<file path="config.mk">
export PLATFORM = asap7
export DESIGN_NAME = ttt_stage_scheduler
export DESIGN_NICKNAME = d
export VERILOG_FILES = /design/src/rtl/ttt_pkg.sv /design/src/rtl/ttt_csr_walker.sv /design/src/rtl/ttt_stage_scheduler.sv
export SDC_FILE = /design/constraint.sdc
export NUM_CORES = 1
export LEC_CHECK = 0
export BUFFER_PORTS_ARGS = -buffer_cell BUFx2_ASAP7_75t_R
export CORE_UTILIZATION = 35
export CORNER = TC
export CTS_BUF_LIST = BUFx4_ASAP7_75t_R
export CTS_CLUSTER_DIAMETER = 15
export DETAILED_ROUTE_END_ITERATION = 12
export GPL_TIMING_DRIVEN = 0
export MAX_ROUTING_LAYER = M5
export PLACE_DENSITY_LB_ADDON = 0.05
export SYNTH_ARGS = -nofsm -noshare
export SYNTH_HDL_FRONTEND = slang
export SYNTH_HIERARCHICAL = 1
export SYNTH_MINIMUM_KEEP_SIZE = 0
export SYNTH_SLANG_ARGS = --single-unit
</file>
<file path="constraint.sdc">
# times in ps, capacitances in fF
create_clock -name clock_fast -period 312 [get_ports clock_fast]
set_input_delay 15.6 -clock clock_fast [delete_from_list [all_inputs] [get_ports clock_fast]]
set_output_delay 15.6 -clock clock_fast [all_outputs]
set_load 5 [all_outputs]
</file>
<file path="src/rtl/ttt_pkg.sv">
// Shared types and width helpers for the tick-tock-tokens stage scheduler.
package ttt_pkg;

    typedef enum logic [1:0] {
        STAGE_WAIT     = 2'b00,
        STAGE_UPDATE   = 2'b01,
        STAGE_CHECK    = 2'b10,
        STAGE_TRANSMIT = 2'b11
    } stage_t;

    typedef enum logic [2:0] {
        WALK_IDLE,
        WALK_PTR0,
        WALK_PTR1,
        WALK_PTR2,
        WALK_CONN,
        WALK_DRAIN
    } walk_state_t;

    // {stop, start} codes of a processor check result
    localparam logic [1:0] SS_NONE  = 2'b00;
    localparam logic [1:0] SS_START = 2'b01;
    localparam logic [1:0] SS_STOP  = 2'b10;
    localparam logic [1:0] SS_BOTH  = 2'b11;

    function automatic int pid_w(input int n);
        return (n > 1) ? $clog2(n) : 1;
    endfunction

    function automatic int ptr_w(input int n);
        return $clog2(n + 1);
    endfunction

    function automatic int cid_w(input int c);
        return (c > 1) ? $clog2(c) : 1;
    endfunction

    function automatic int cnt_w(input int c);
        return $clog2(c + 1);
    endfunction

endpackage

</file>
<file path="src/rtl/ttt_csr_walker.sv">
// Walks one processor's CSR fan-out list and streams weighted token deliveries.
module ttt_csr_walker
    import ttt_pkg::*;
#(
    parameter int NUM_PROCESSORS  = 8,
    parameter int NUM_CONNECTIONS = 32,
    parameter int NEW_TOKEN_BITS  = 2,
    localparam int PID_W = pid_w(NUM_PROCESSORS),
    localparam int PTR_W = ptr_w(NUM_PROCESSORS),
    localparam int CID_W = cid_w(NUM_CONNECTIONS),
    localparam int CNT_W = cnt_w(NUM_CONNECTIONS)
) (
    input  logic                      clock_fast,
    input  logic                      reset,
    input  logic                      start,
    input  logic                      stop_kind,
    input  logic [PID_W-1:0]          proc,
    output logic                      done,
    output logic [PTR_W-1:0]          indptr_addr,
    input  logic [CNT_W-1:0]          indptr_data,
    output logic [CID_W-1:0]          conn_addr,
    output logic                      conn_rd,
    input  logic [PID_W-1:0]          conn_target,
    input  logic [NEW_TOKEN_BITS-1:0] conn_good,
    input  logic [NEW_TOKEN_BITS-1:0] conn_bad,
    output logic                      deliver_valid,
    output logic [PID_W-1:0]          deliver_target,
    output logic [NEW_TOKEN_BITS-1:0] deliver_good,
    output logic [NEW_TOKEN_BITS-1:0] deliver_bad,
    output logic                      deliver_stop
);

    localparam logic [CNT_W-1:0] CONN_MAX = CNT_W'(NUM_CONNECTIONS);

    walk_state_t      state, state_n;
    logic [CNT_W-1:0] lo, hi, c;
    logic [CNT_W-1:0] ptr_clamped;

    assign ptr_clamped = (indptr_data > CONN_MAX) ? CONN_MAX : indptr_data;

    always_comb begin
        state_n     = state;
        done        = 1'b0;
        indptr_addr = '0;
        conn_addr   = '0;
        conn_rd     = 1'b0;
        case (state)
            WALK_IDLE:  if (start) state_n = WALK_PTR0;
            WALK_PTR0: begin
                indptr_addr = PTR_W'(proc);
                state_n     = WALK_PTR1;
            end
            WALK_PTR1: begin
                indptr_addr = PTR_W'(proc) + PTR_W'(1);
                state_n     = WALK_PTR2;
            end
            // hi arrives this cycle; an empty or inverted list ends the walk here
            WALK_PTR2: begin
                if (lo >= ptr_clamped) begin
                    done    = 1'b1;
                    state_n = WALK_IDLE;
                end else begin
                    state_n = WALK_CONN;
                end
            end
            WALK_CONN: begin
                conn_rd   = 1'b1;
                conn_addr = c[CID_W-1:0];
                if (c == hi - CNT_W'(1)) state_n = WALK_DRAIN;
            end
            WALK_DRAIN: begin
                done    = 1'b1;
                state_n = WALK_IDLE;
            end
            default:    state_n = WALK_IDLE;
        endcase
    end

    always_ff @(posedge clock_fast or posedge reset) begin
        if (reset) begin
            state         <= WALK_IDLE;
            lo            <= '0;
            hi            <= '0;
            c             <= '0;
            deliver_valid <= 1'b0;
            deliver_stop  <= 1'b0;
        end else begin
            state         <= state_n;
            deliver_valid <= conn_rd;
            if (start && state == WALK_IDLE) deliver_stop <= stop_kind;
            if (state == WALK_PTR1) lo <= ptr_clamped;
            if (state == WALK_PTR2) begin
                hi <= ptr_clamped;
                c  <= lo;
            end
            if (state == WALK_CONN) c <= c + CNT_W'(1);
        end
    end

    assign deliver_target = conn_target;
    assign deliver_good   = conn_good;
    assign deliver_bad    = conn_bad;

endmodule

</file>
<file path="src/rtl/ttt_stage_scheduler.sv">
// Per-step sequencer: sweeps update and check phases over all processors and
// hands firing processors to the CSR walker for token transmission.
module ttt_stage_scheduler
    import ttt_pkg::*;
#(
    parameter int NUM_PROCESSORS  = 8,
    parameter int NUM_CONNECTIONS = 32,
    parameter int NEW_TOKEN_BITS  = 2,
    localparam int PID_W = pid_w(NUM_PROCESSORS),
    localparam int PTR_W = ptr_w(NUM_PROCESSORS),
    localparam int CID_W = cid_w(NUM_CONNECTIONS),
    localparam int CNT_W = cnt_w(NUM_CONNECTIONS)
) (
    input  logic                      clock_fast,
    input  logic                      reset,
    input  logic                      advance,
    output logic [1:0]                stage,
    output logic [PID_W-1:0]          proc_addr,
    output logic                      proc_update,
    output logic                      proc_check,
    input  logic                      token_start,
    input  logic                      token_stop,
    output logic [PTR_W-1:0]          indptr_addr,
    input  logic [CNT_W-1:0]          indptr_data,
    output logic [CID_W-1:0]          conn_addr,
    output logic                      conn_rd,
    input  logic [PID_W-1:0]          conn_target,
    input  logic [NEW_TOKEN_BITS-1:0] conn_good,
    input  logic [NEW_TOKEN_BITS-1:0] conn_bad,
    output logic                      deliver_valid,
    output logic [PID_W-1:0]          deliver_target,
    output logic [NEW_TOKEN_BITS-1:0] deliver_good,
    output logic [NEW_TOKEN_BITS-1:0] deliver_bad,
    output logic                      deliver_stop,
    output logic                      out_valid,
    output logic [PID_W-1:0]          out_proc,
    output logic [1:0]                out_startstop,
    output logic                      busy
);

    localparam logic [PID_W-1:0] LAST_PROC = PID_W'(NUM_PROCESSORS - 1);

    stage_t           state, state_n;
    logic [PID_W-1:0] p, p_n;
    logic [1:0]       ss;
    logic             check_fire, walk_start, walk_done;

    assign ss         = {token_stop, token_start};
    assign check_fire = (state == STAGE_CHECK) && (ss != SS_NONE);

    always_comb begin
        state_n    = state;
        p_n        = p;
        walk_start = 1'b0;
        case (state)
            STAGE_WAIT: begin
                if (advance) begin
                    state_n = STAGE_UPDATE;
                    p_n     = '0;
                end
            end
            STAGE_UPDATE: begin
                if (p == LAST_PROC) begin
                    state_n = STAGE_CHECK;
                    p_n     = '0;
                end else begin
                    p_n = p + PID_W'(1);
                end
            end
            // CHECK and the walker's done pulse share the same "next processor" step
            STAGE_CHECK, STAGE_TRANSMIT: begin
                if (state == STAGE_CHECK && (ss == SS_START || ss == SS_STOP)) begin
                    walk_start = 1'b1;
                    state_n    = STAGE_TRANSMIT;
                end else if (state == STAGE_CHECK || walk_done) begin
                    if (p == LAST_PROC) begin
                        state_n = STAGE_WAIT;
                        p_n     = '0;
                    end else begin
                        state_n = STAGE_CHECK;
                        p_n     = p + PID_W'(1);
                    end
                end
            end
            default: state_n = STAGE_WAIT;
        endcase
    end

    always_ff @(posedge clock_fast or posedge reset) begin
        if (reset) begin
            state         <= STAGE_WAIT;
            p             <= '0;
            out_valid     <= 1'b0;
            out_proc      <= '0;
            out_startstop <= SS_NONE;
        end else begin
            state         <= state_n;
            p             <= p_n;
            out_valid     <= check_fire;
            out_proc      <= check_fire ? p : '0;
            out_startstop <= check_fire ? ss : SS_NONE;
        end
    end

    assign stage       = state;
    assign proc_addr   = p;
    assign proc_update = (state == STAGE_UPDATE);
    assign proc_check  = (state == STAGE_CHECK);
    assign busy        = (state != STAGE_WAIT);

    ttt_csr_walker #(
        .NUM_PROCESSORS (NUM_PROCESSORS),
        .NUM_CONNECTIONS(NUM_CONNECTIONS),
        .NEW_TOKEN_BITS (NEW_TOKEN_BITS)
    ) u_walker (
        .clock_fast    (clock_fast),
        .reset         (reset),
        .start         (walk_start),
        .stop_kind     (token_stop),
        .proc          (p),
        .done          (walk_done),
        .indptr_addr   (indptr_addr),
        .indptr_data   (indptr_data),
        .conn_addr     (conn_addr),
        .conn_rd       (conn_rd),
        .conn_target   (conn_target),
        .conn_good     (conn_good),
        .conn_bad      (conn_bad),
        .deliver_valid (deliver_valid),
        .deliver_target(deliver_target),
        .deliver_good  (deliver_good),
        .deliver_bad   (deliver_bad),
        .deliver_stop  (deliver_stop)
    );

endmodule

</file>
==> impl_results.md, run 1 <==
- Worst relative slew slack: 0.3723
- Final setup vio count: 0
- Area grow syn2layout: 27.31%
- GR Util All Layers: 0.08079
- Max Freq: 3327 MHz
- Setup TNS: 0 ps
- Die Y-Extent: 11.38 um
- Fin crit share: 0.9634
- RSZ-0062 raised after global routing: no
- Pwr dens: 21,690 nW/um2
- Fin. Hold Viols: 0
- Synth area leader: DFFASRHQNx1
- Skew-Pair Late Insertion Delay: 54 ps
- ANT cells: 0
- Share of layout cells above drive strength 1: 0.4281
- FF-to-FF Start: u_walker/lo[0]
- Routed vias: 2,318
- Sw frac: 0.4270
- Post-synthesis cell area: 30.81 um2
- Sequential element share of the synthesized area: 0.4184
- Vias per cell: 5.974
- Max Root-Sink Buffers: 2
- Max FO, Critical Path: 5
- Startpoint type of the worst setup path: flip-flop
- Die width: 11.38 um
- Clock share of power: 0.092
- Remaining DRCs: 0
- Period minus WS final: 300.6 ps
- RePlAce Congestion: 0.5713
- Slowest-stage cell, CP: DFFASRHQNx1
- Root Buffer: BUFx4
- Yosys warnings: 33
- Post-Synthesis Cells: 226
- Clk sinks: 34
- Most common cell in the synthesized netlist: DFFASRHQNx1
- Average wire per standard cell: 1.629 um
- Critical Path RT: 349 ps
- Initial Utilization: 0.3592
- Synth top area cells: DFFASRHQNx1 42%, INVx1 4.7%, OA21x2 4.6%
- Largest net degree at the start of global routing: 24
- Slew Limit Fails: 0
- Setup CP Type: reg -> reg
- Critical Path End Type: flip-flop
- Initial DRC count: 89
- Pleak: 27.51 nW
- Top-area cell type share of the netlist area: 0.4184
- Buffers on Ports: 43
- R2R Setup Slk: 11 ps
- Setup Skew: 3.049 ps
- Row cnt: 34
- DRT antenna net count: 0
- GR Overflow Total: 0
- Worst R2R End: proc_addr[0]
- Most used cell, CP: OA211x2
- WP data arrival: 338 ps
- Primary FF master, synth: DFFASRHQNx1
- Cts bufs inserted: 5
- Worst path max stage delay: 74 ps
- Clock slew at reported path FFs: 21 ps
- List of most frequent post-synthesis cells: 34 x DFFASRHQNx1, 33 x INVx1, 16 x AND3x1, 16 x AO21x1, 14 x OA21x2
- Post-route setup slack: 11.41 ps
- NetSw: 363.2 uW
- Nets: 337
- Status: completed
- Syn Area/Cell: 0.1363 um2
- Number of global-route vias before repair: 2,120
- Slew @ Worst Pin: 200.9 ps
- FF+latch count, synth: 34
- Die area: 129.5 um2
- Internal power: 487.3 uW
- I/O pins: 51
- Hold_sp: indptr_data[2]
- First drt pass iteration count: 4
- Hold depth: 3
- Hold Path Class: in -> reg
- Synth cell types: 37
- Reg power frac: 0.297
- First-pass GRT wire length: 1010 um
- DP HPWL: 483.4 um
- Worst R2R Path Depth: 7
- TritonCTS clock tree: done
- Logic pwr share: 0.610
- Area of the core: 85.76 um2
- Place WS: 11.33 ps
- Routed wire length: 632 um
- CP cell instances: OA211x2 > OA211x2 > AO22x1 > OAI21x1 > AO21x1 > OA211x2 > AO21x1
- H-tree levels: 2
- FFs w/ async S/R, synth: 1.000
- Peak supply drop: 0.004334 V
- WHS Endpoint: u_walker/lo[2]
- MaxCap Viol Count: 0
[critical path, delay by kind of cell, from the launching register on]
kind	cells	cell delay, ps
flops	1	74
compound gates	7	209
[cell type report]
class / instances / area, um2
clock inverters: 2 / 0.1166
fillers: 487 / 46.54
plain buffers: 14 / 1.268
inverters: 37 / 1.750
flip-flops and latches: 34 / 12.89
well taps: 68 / 1.983
tie cells: 34 / 1.487
clock buffers: 6 / 0.6124
repair buffers: 54 / 4.053
multi-input cells: 139 / 15.06
[worst max path at each step]
| stage | startpoint | endpoint | cells after the start |
|---|---|---|---|
| finish | u_walker/lo[0] | proc_addr[0] | 7 |
| detailed placement | u_walker/state[0] | proc_addr[0] | 6 |
| global placement | u_walker/state[0] | proc_addr[0] | 6 |
| floorplan | u_walker/state[0] | proc_addr[0] | 6 |
| CTS | proc_addr[1] | indptr_addr[2] | 7 |
| global route | u_walker/lo[0] | proc_addr[0] | 7 |
[power groups by stage]
stage                     logic, mW  clock network, mW  registers (mW)
after floorplan               0.425                  0           0.247
after global placement        0.497                  0           0.258
after detailed placement      0.497                  0           0.258
after CTS                     0.504             0.0819           0.255
after global routing          0.545             0.0848           0.257
final                         0.519             0.0786           0.253
[cell usage in the layout, fill, tap and decap left out, types with 2 or more instances in the layout]
cell type and n:
AND2x2 12, AND3x1 15, AND4x1 3, AND5x1 2, AO21x1 16, AO22x1 3, AO32x1 4, BUFx2 59
BUFx3 5, BUFx4 6, BUFx6f 4, DFFASRHQNx1 34, INVx1 30, INVx2 7, INVx3 2, NAND2x1 10
NOR2x1 10, OA211x2 8, OA21x2 14, OAI21x1 8, OAI22x1 2, OR2x2 2, OR3x1 5, OR5x1 2
TIEHIx1 34, XNOR2x2 5, XOR2x2 6
[cell families after synthesis]
group | count (synthesis) | share of synthesized area
DFF | 34 | 0.4184
other | 2 | 0.002840
and+or+nand+nor | 67 | 0.2040
AOI/OAI and AO/OA | 61 | 0.2239
xor gates and xnor gates | 11 | 0.05726
buffers and inverters | 51 | 0.09371
[sequential cells by signal (all words and copies together), names as in the netlist]
name / cells
out_proc: 3
u_walker/deliver_valid: 1
stage: 2
u_walker/c: 6
u_walker/hi: 6
u_walker/state: 3
proc_addr: 3
u_walker/lo: 6
out_valid: 1
u_walker/deliver_stop: 1
out_startstop: 2
[metal layers]
layer | routed length [um] | up-vias | GRT usage
M1 | - | 909 | -
M2 | 284 | 1263 | 0.1591
M3 | 268 | 114 | 0.1041
M4 | 46 | 32 | 0.02012
M5 | 33 | 0 | 0.02417
M6 | 0 | 0 | -
M7 | 0 | - | -
[stage by stage]
step / cells / cell area (um2) / hold WS [ps] / total power, mW / util
final: 388 / 39.22 / 1.200 / 0.8505 / 0.4573
after global routing: 388 / 39.22 / 1.051 / 0.8866 / 0.4573
after CTS: 384 / 38.67 / 0.2128 / 0.8403 / 0.4509
after detailed placement: 369 / 37.32 / 42.74 / 0.7542 / 0.4352
after global placement: 369 / 37.32 / 42.97 / 0.7549 / 0.4352
after floorplan: 258 / 32.21 / 17.20 / 0.6721 / -
[what timing repair did]
action                                  in CTS  in global routing
endpoints found under the setup margin       2                  3
gates cloned                                 0                  0
setup buffers                                0                  4
hold endpoints to repair                    18                  0
hold buffers                                 7                  0
gates resized for setup                      5                  4
No activity file was read; power rests on OpenSTA's default activity.
==> run 2, diff against run 1 <==
--- a/config.mk
+++ b/config.mk
@@ -12,7 +12,6 @@
 export CTS_CLUSTER_DIAMETER = 15
 export DETAILED_ROUTE_END_ITERATION = 12
 export GPL_TIMING_DRIVEN = 0
-export MAX_ROUTING_LAYER = M5
 export PLACE_DENSITY_LB_ADDON = 0.05
 export SYNTH_ARGS = -nofsm -noshare
 export SYNTH_HDL_FRONTEND = slang
==> run 2 against run 1 <==
  * Sequential share of layout area did not move
  * Global-route usage is 1.9 points lower
  * Hold slack hardly changed
  * Final area did not move
  * Largest cell class unchanged
==> impl_results.md, run 2 (synthesized netlist as in run 1, its figures left out) <==
- Status: completed
- H-tree levels: 2
- Worst R2R Path Depth: 7
- Fin. Hold Viols: 0
- Vias per cell: 5.995
- Worst relative slew slack: 0.3684
- Die area: 129.5 um2
- First-pass GRT wire length: 1011 um
- Row cnt: 34
- Final setup vio count: 0
- Critical Path RT: 349 ps
- Placed cell count: 369
- Critical Path End Type: flip-flop
- Largest registers: u_walker/c x6, u_walker/hi x6, u_walker/lo x6
- Max Freq: 3326 MHz
- Number of global-route vias before repair: 2,119
- Hold Path Class: in -> reg
- MaxCap Viol Count: 0
- GR Util All Layers: 0.06211
- Most common cell after layout, fill and taps aside: BUFx2
- WP data arrival: 338 ps
- Pleak: 27.51 nW
- ANT cells: 0
- Setup Skew: 3.107 ps
- I/O pins: 51
- Clock slew at reported path FFs: 21 ps
- Max Root-Sink Buffers: 2
- Slew @ Worst Pin: 202.1 ps
- Commonest cells after routing, fill and taps aside: 59 x BUFx2, 34 x DFFASRHQNx1, 34 x TIEHIx1
- Peak supply drop: 0.004339 V
- Remaining DRCs: 0
- Cts bufs inserted: 5
- Skew-Pair Late Insertion Delay: 54 ps
- Startpoint type of the worst setup path: flip-flop
- Slew Limit Fails: 0
- Overall power: 851.1 uW
- GR Overflow Total: 0
- DP HPWL: 483.4 um
- TritonCTS clock tree: done
- Setup CP Type: reg -> reg
- Setup TNS: 0 ps
- Buffers on Ports: 43
- Fillers: 487
- Die width: 11.38 um
- Hold depth: 3
- Non-Filler Instances: 388
- Max FO, Critical Path: 5
- First drt pass iteration count: 4
- Routed vias: 2,326
- Period minus WS final: 300.6 ps
- Routed wire length: 636 um
- Initial DRC count: 87
- RePlAce Congestion: 0.5367
- DRT antenna net count: 0
- Clk sinks: 34
- Area grow syn2layout: 27.31%
- Largest net degree at the start of global routing: 24
- Die Y-Extent: 11.38 um
- Share of layout cells above drive strength 1: 0.4281
- Fin crit share: 0.9636
- Average wire per standard cell: 1.639 um
- Root Buffer: BUFx4
- RSZ-0062 raised after global routing: no
- Initial Utilization: 0.3592
- Area of the core: 85.76 um2
- Pwr dens: 21,700 nW/um2
- Nets: 337
run 2: cell counts in the layout (fill, tap and decap cells not counted):
No cell type changed its count.
run 2: per-stage QoR:
step	util	cell area [um2]	worst slack, ps	hold slack (ps)
floorplan	-	32.21	32.17	17.20
finish	0.4573	39.22	11.37	1.223
global route	0.4573	39.22	0.9888	1.026
global placement	0.4352	37.32	9.090	42.95
CTS	0.4509	38.67	0.9678	0.2281
detailed placement	0.4352	37.32	11.38	42.73
run 2: worst max-delay path, stage by stage, from the launching register on:
cell	delay [ps]
DFFASRHQNx1	74
OA211x2	48
OA211x2	31
AO22x1	32
OAI21x1	15
AO21x1	34
OA211x2	33
AO21x1	15
run 2: metal layers:
| metal | global-route usage | vias up | routed length, um |
|---|---|---|---|
| M1 | - | 909 | - |
| M2 | 0.1564 | 1276 | 280 |
| M3 | 0.1049 | 109 | 272 |
| M4 | 0.02363 | 32 | 51 |
| M5 | 0.02285 | 0 | 32 |
| M6 | 0 | 0 | 0 |
| M7 | 0 | - | 0 |
run 2: layout make-up:
class,count,area (um2),area share
clock inverters,2,0.1166,0.002974
multi-input cells,139,15.06,0.3840
inverters,37,1.750,0.04461
plain buffers,14,1.268,0.03234
well taps,68,1.983,0.05056
clock buffers,6,0.6124,0.01561
repair buffers,54,4.053,0.1033
tie cells,34,1.487,0.03792
flip-flops and latches,34,12.89,0.3286
run 2: power by group:
group	total [mW]	leakage (nW)	internal, mW	switching, mW
clock network	0.0785	0.819	0.0362	0.0423
registers	0.253	5.64	0.194	0.0587
logic	0.520	21.0	0.257	0.263
run 2: path summary, 6_finish.rpt:
kind | from | end | slack, ps
worst max-delay path | u_walker/lo[0] | proc_addr[0] | 11
worst min-delay path | indptr_data[2] | u_walker/lo[2] | 1
worst max register to register | u_walker/lo[0] | proc_addr[0] | 11
worst min register to register | u_walker/lo[1] | u_walker/lo[1] | 64
max in group asynchronous | reset | u_walker/hi[0] | 250
min in group asynchronous | reset | out_startstop[1] | 15
run 2: repair_timing:
item	CTS	global route
endpoints found under the setup margin	2	3
pin swaps	0	0
hold endpoints to repair	18	0
setup buffers	0	4
resized for setup	5	4
hold buffers	7	0
==> run 3, diff against run 2 <==
--- a/config.mk
+++ b/config.mk
@@ -11,7 +11,6 @@
 export CTS_BUF_LIST = BUFx4_ASAP7_75t_R
 export CTS_CLUSTER_DIAMETER = 15
 export DETAILED_ROUTE_END_ITERATION = 12
-export GPL_TIMING_DRIVEN = 0
 export PLACE_DENSITY_LB_ADDON = 0.05
 export SYNTH_ARGS = -nofsm -noshare
 export SYNTH_HDL_FRONTEND = slang
==> run 3 against run 2 <==
  * Clock skew grew 0.49 ps
  * Wire length is the same
  * Final area shrank 3.6%
  * Critical path type is now reg -> out
==> impl_results.md, run 3 (synthesized netlist as in run 1, its figures left out) <==
- Worst Hold Slack: 1.679 ps
- Die width: 11.38 um
- Source of the critical timing path: u_walker/state[0]
- Initial DRC count: 66
- DP HPWL: 482 um
- Top cell family by delay on the critical path: flip-flops
- Placed Area: 36.32 um2
- GR Util All Layers: 0.06325
- Clk sinks: 34
- Number of global-route vias before repair: 2,095
- Row cnt: 34
- WP data arrival: 280 ps
- Worst R2R End: proc_addr[0]
- Final setup vio count: 0
- Slew Limit Fails: 0
- Cts bufs inserted: 5
- Most used cell, CP: OA21x2
- Largest net degree at the start of global routing: 24
- Largest registers: u_walker/c x6, u_walker/hi x6, u_walker/lo x6
- Post-Layout Inst Area: 37.81 um2
- Routed vias: 2,274
- Nets: 323
- Logic pwr share: 0.593
- Register area: 12.89 um2
- WHS Endpoint: out_startstop[0]
- Max FO, Critical Path: 8
- Hold Path Class: in -> reg
- Startpoint type of the worst setup path: flip-flop
- DRT antenna net count: 0
- Routed wire length: 636 um
- Most common cell after layout, fill and taps aside: BUFx2
- Fin crit share: 0.9482
- Max Freq: 3380 MHz
- Initial Utilization: 0.3592
- Pleak: 25.90 nW
- Root Buffer: BUFx4
- Critical Path End Type: primary output
- CP cell instances: INVx1 > AND2x2 > OA21x2 > OA21x2 > BUFx2
- Sw frac: 0.4318
- Hold_sp: token_start
- I/O pins: 51
- First drt pass iteration count: 4
- Status: completed
- Commonest cells after routing, fill and taps aside: 45 x BUFx2, 34 x DFFASRHQNx1, 34 x TIEHIx1
- RSZ-0062 raised after global routing: no
- Share of layout cells above drive strength 1: 0.3922
- Slew @ Worst Pin: 204.7 ps
- Worst path max stage delay: 85 ps
- Peak supply drop: 0.004066 V
- FF-to-FF Start: u_walker/lo[4]
- Slowest-stage cell, CP: DFFASRHQNx1
- Fillers: 477
- Average wire per standard cell: 1.701 um
- GR Overflow Total: 0
- Setup TNS: 0 ps
- Period minus WS final: 295.8 ps
- Fin. Hold Viols: 0
- R2R Setup Slk: 17 ps
- NetSw: 358.4 uW
- Die area: 129.5 um2
- ANT cells: 0
- Internal power: 471.7 uW
- Remaining DRCs: 0
- Reg power frac: 0.309
- Pwr dens: 21,960 nW/um2
- Die Y-Extent: 11.38 um
- MaxCap Viol Count: 0
- Max Root-Sink Buffers: 2
- H-tree levels: 2
- Worst path bufs/invs: 2
- RePlAce Congestion: 0.5357
- Area occupied by multi-input gates: 14.94 um2
- Worst R2R Path Depth: 7
- Buffers on Ports: 36
- Vias per cell: 6.080
- TritonCTS clock tree: done
- Clock slew at reported path FFs: 21 ps
- Worst relative slew slack: 0.3602
- Setup CP Type: reg -> out
- Clock share of power: 0.097
- Critical Path RT: 296 ps
- First-pass GRT wire length: 1033 um
- Skew-Pair Late Insertion Delay: 55 ps
- Area grow syn2layout: 22.71%
- Hold depth: 3
- Area of the core: 85.76 um2
- Setup Skew: 3.599 ps
==> run 3: cell types whose count changed in the layout (fill, tap and decap cells not counted) <==
cell    change
AND3x4      -1
INVx1       +2
INVx3       -1
INVx2       -1
BUFx3       +4
BUFx6f      -4
AND3x1      +1
BUFx2      -14
==> run 3: timing repair <==
item / CTS / global route
hold buffers: 9 / 0
endpoints found under the hold margin: 20 / 0
setup endpoints to repair: 1 / 1
resized for setup: 0 / 1
setup buffers: 1 / 0
==> run 3: layer usage <==
| metal | up-vias | track usage | routed length, um |
|---|---|---|---|
| M4 | 31 | 0.02012 | 48 |
| M6 | 0 | 0.001534 | 0 |
| M3 | 93 | 0.1132 | 282 |
| M5 | 6 | 0.01821 | 20 |
| M7 | - | 0 | 0 |
| M2 | 1263 | 0.1590 | 284 |
| M1 | 881 | - | - |
==> run 3: how the worst max path moves through the flow <==
stage	endpoint	slack (ps)	cells after the start
2_1_floorplan	proc_addr[0]	32	6
3_3_place_gp	proc_addr[0]	24	7
3_5_place_dp	proc_addr[0]	19	7
4_1_cts	indptr_addr[2]	8	6
5_1_grt	indptr_addr[2]	4	5
6_report	indptr_addr[2]	16	5
==> run 3: tightest hold or removal path, delay by kind of cell <==
kind | cells | cell delay (ps)
buffers and inverters | 2 | 37
AND/OR/NAND/NOR | 1 | 19
==> run 3: area by class of cell <==
class | count | share of cell area
multi-input combinational | 139 | 0.3953
sequential | 34 | 0.3409
timing repair buffer | 54 | 0.1076
tap | 68 | 0.05245
inverter | 37 | 0.04512
tie | 34 | 0.03934
clock buffer | 6 | 0.01620
clock inverter | 2 | 0.003085
==> run 3: power by group through the flow <==
stage	Combinational [mW]	Clock, mW	Sequential (mW)
after floorplan	0.425	0	0.247
after global placement	0.489	0	0.263
after detailed placement	0.487	0	0.263
after CTS	0.496	0.0829	0.257
after global routing	0.517	0.0864	0.262
final	0.493	0.0806	0.257
==> run 3: through the flow <==
stage	util	total power [mW]	cells	setup WS [ps]
2_1_floorplan	-	0.6721	258	32.17
4_1_cts	0.4407	0.8357	374	7.875
3_3_place_gp	0.4235	0.7519	356	24.05
3_5_place_dp	0.4235	0.7502	356	19.27
5_1_grt	0.4408	0.8649	374	3.915
6_report	0.4408	0.8301	374	16.18
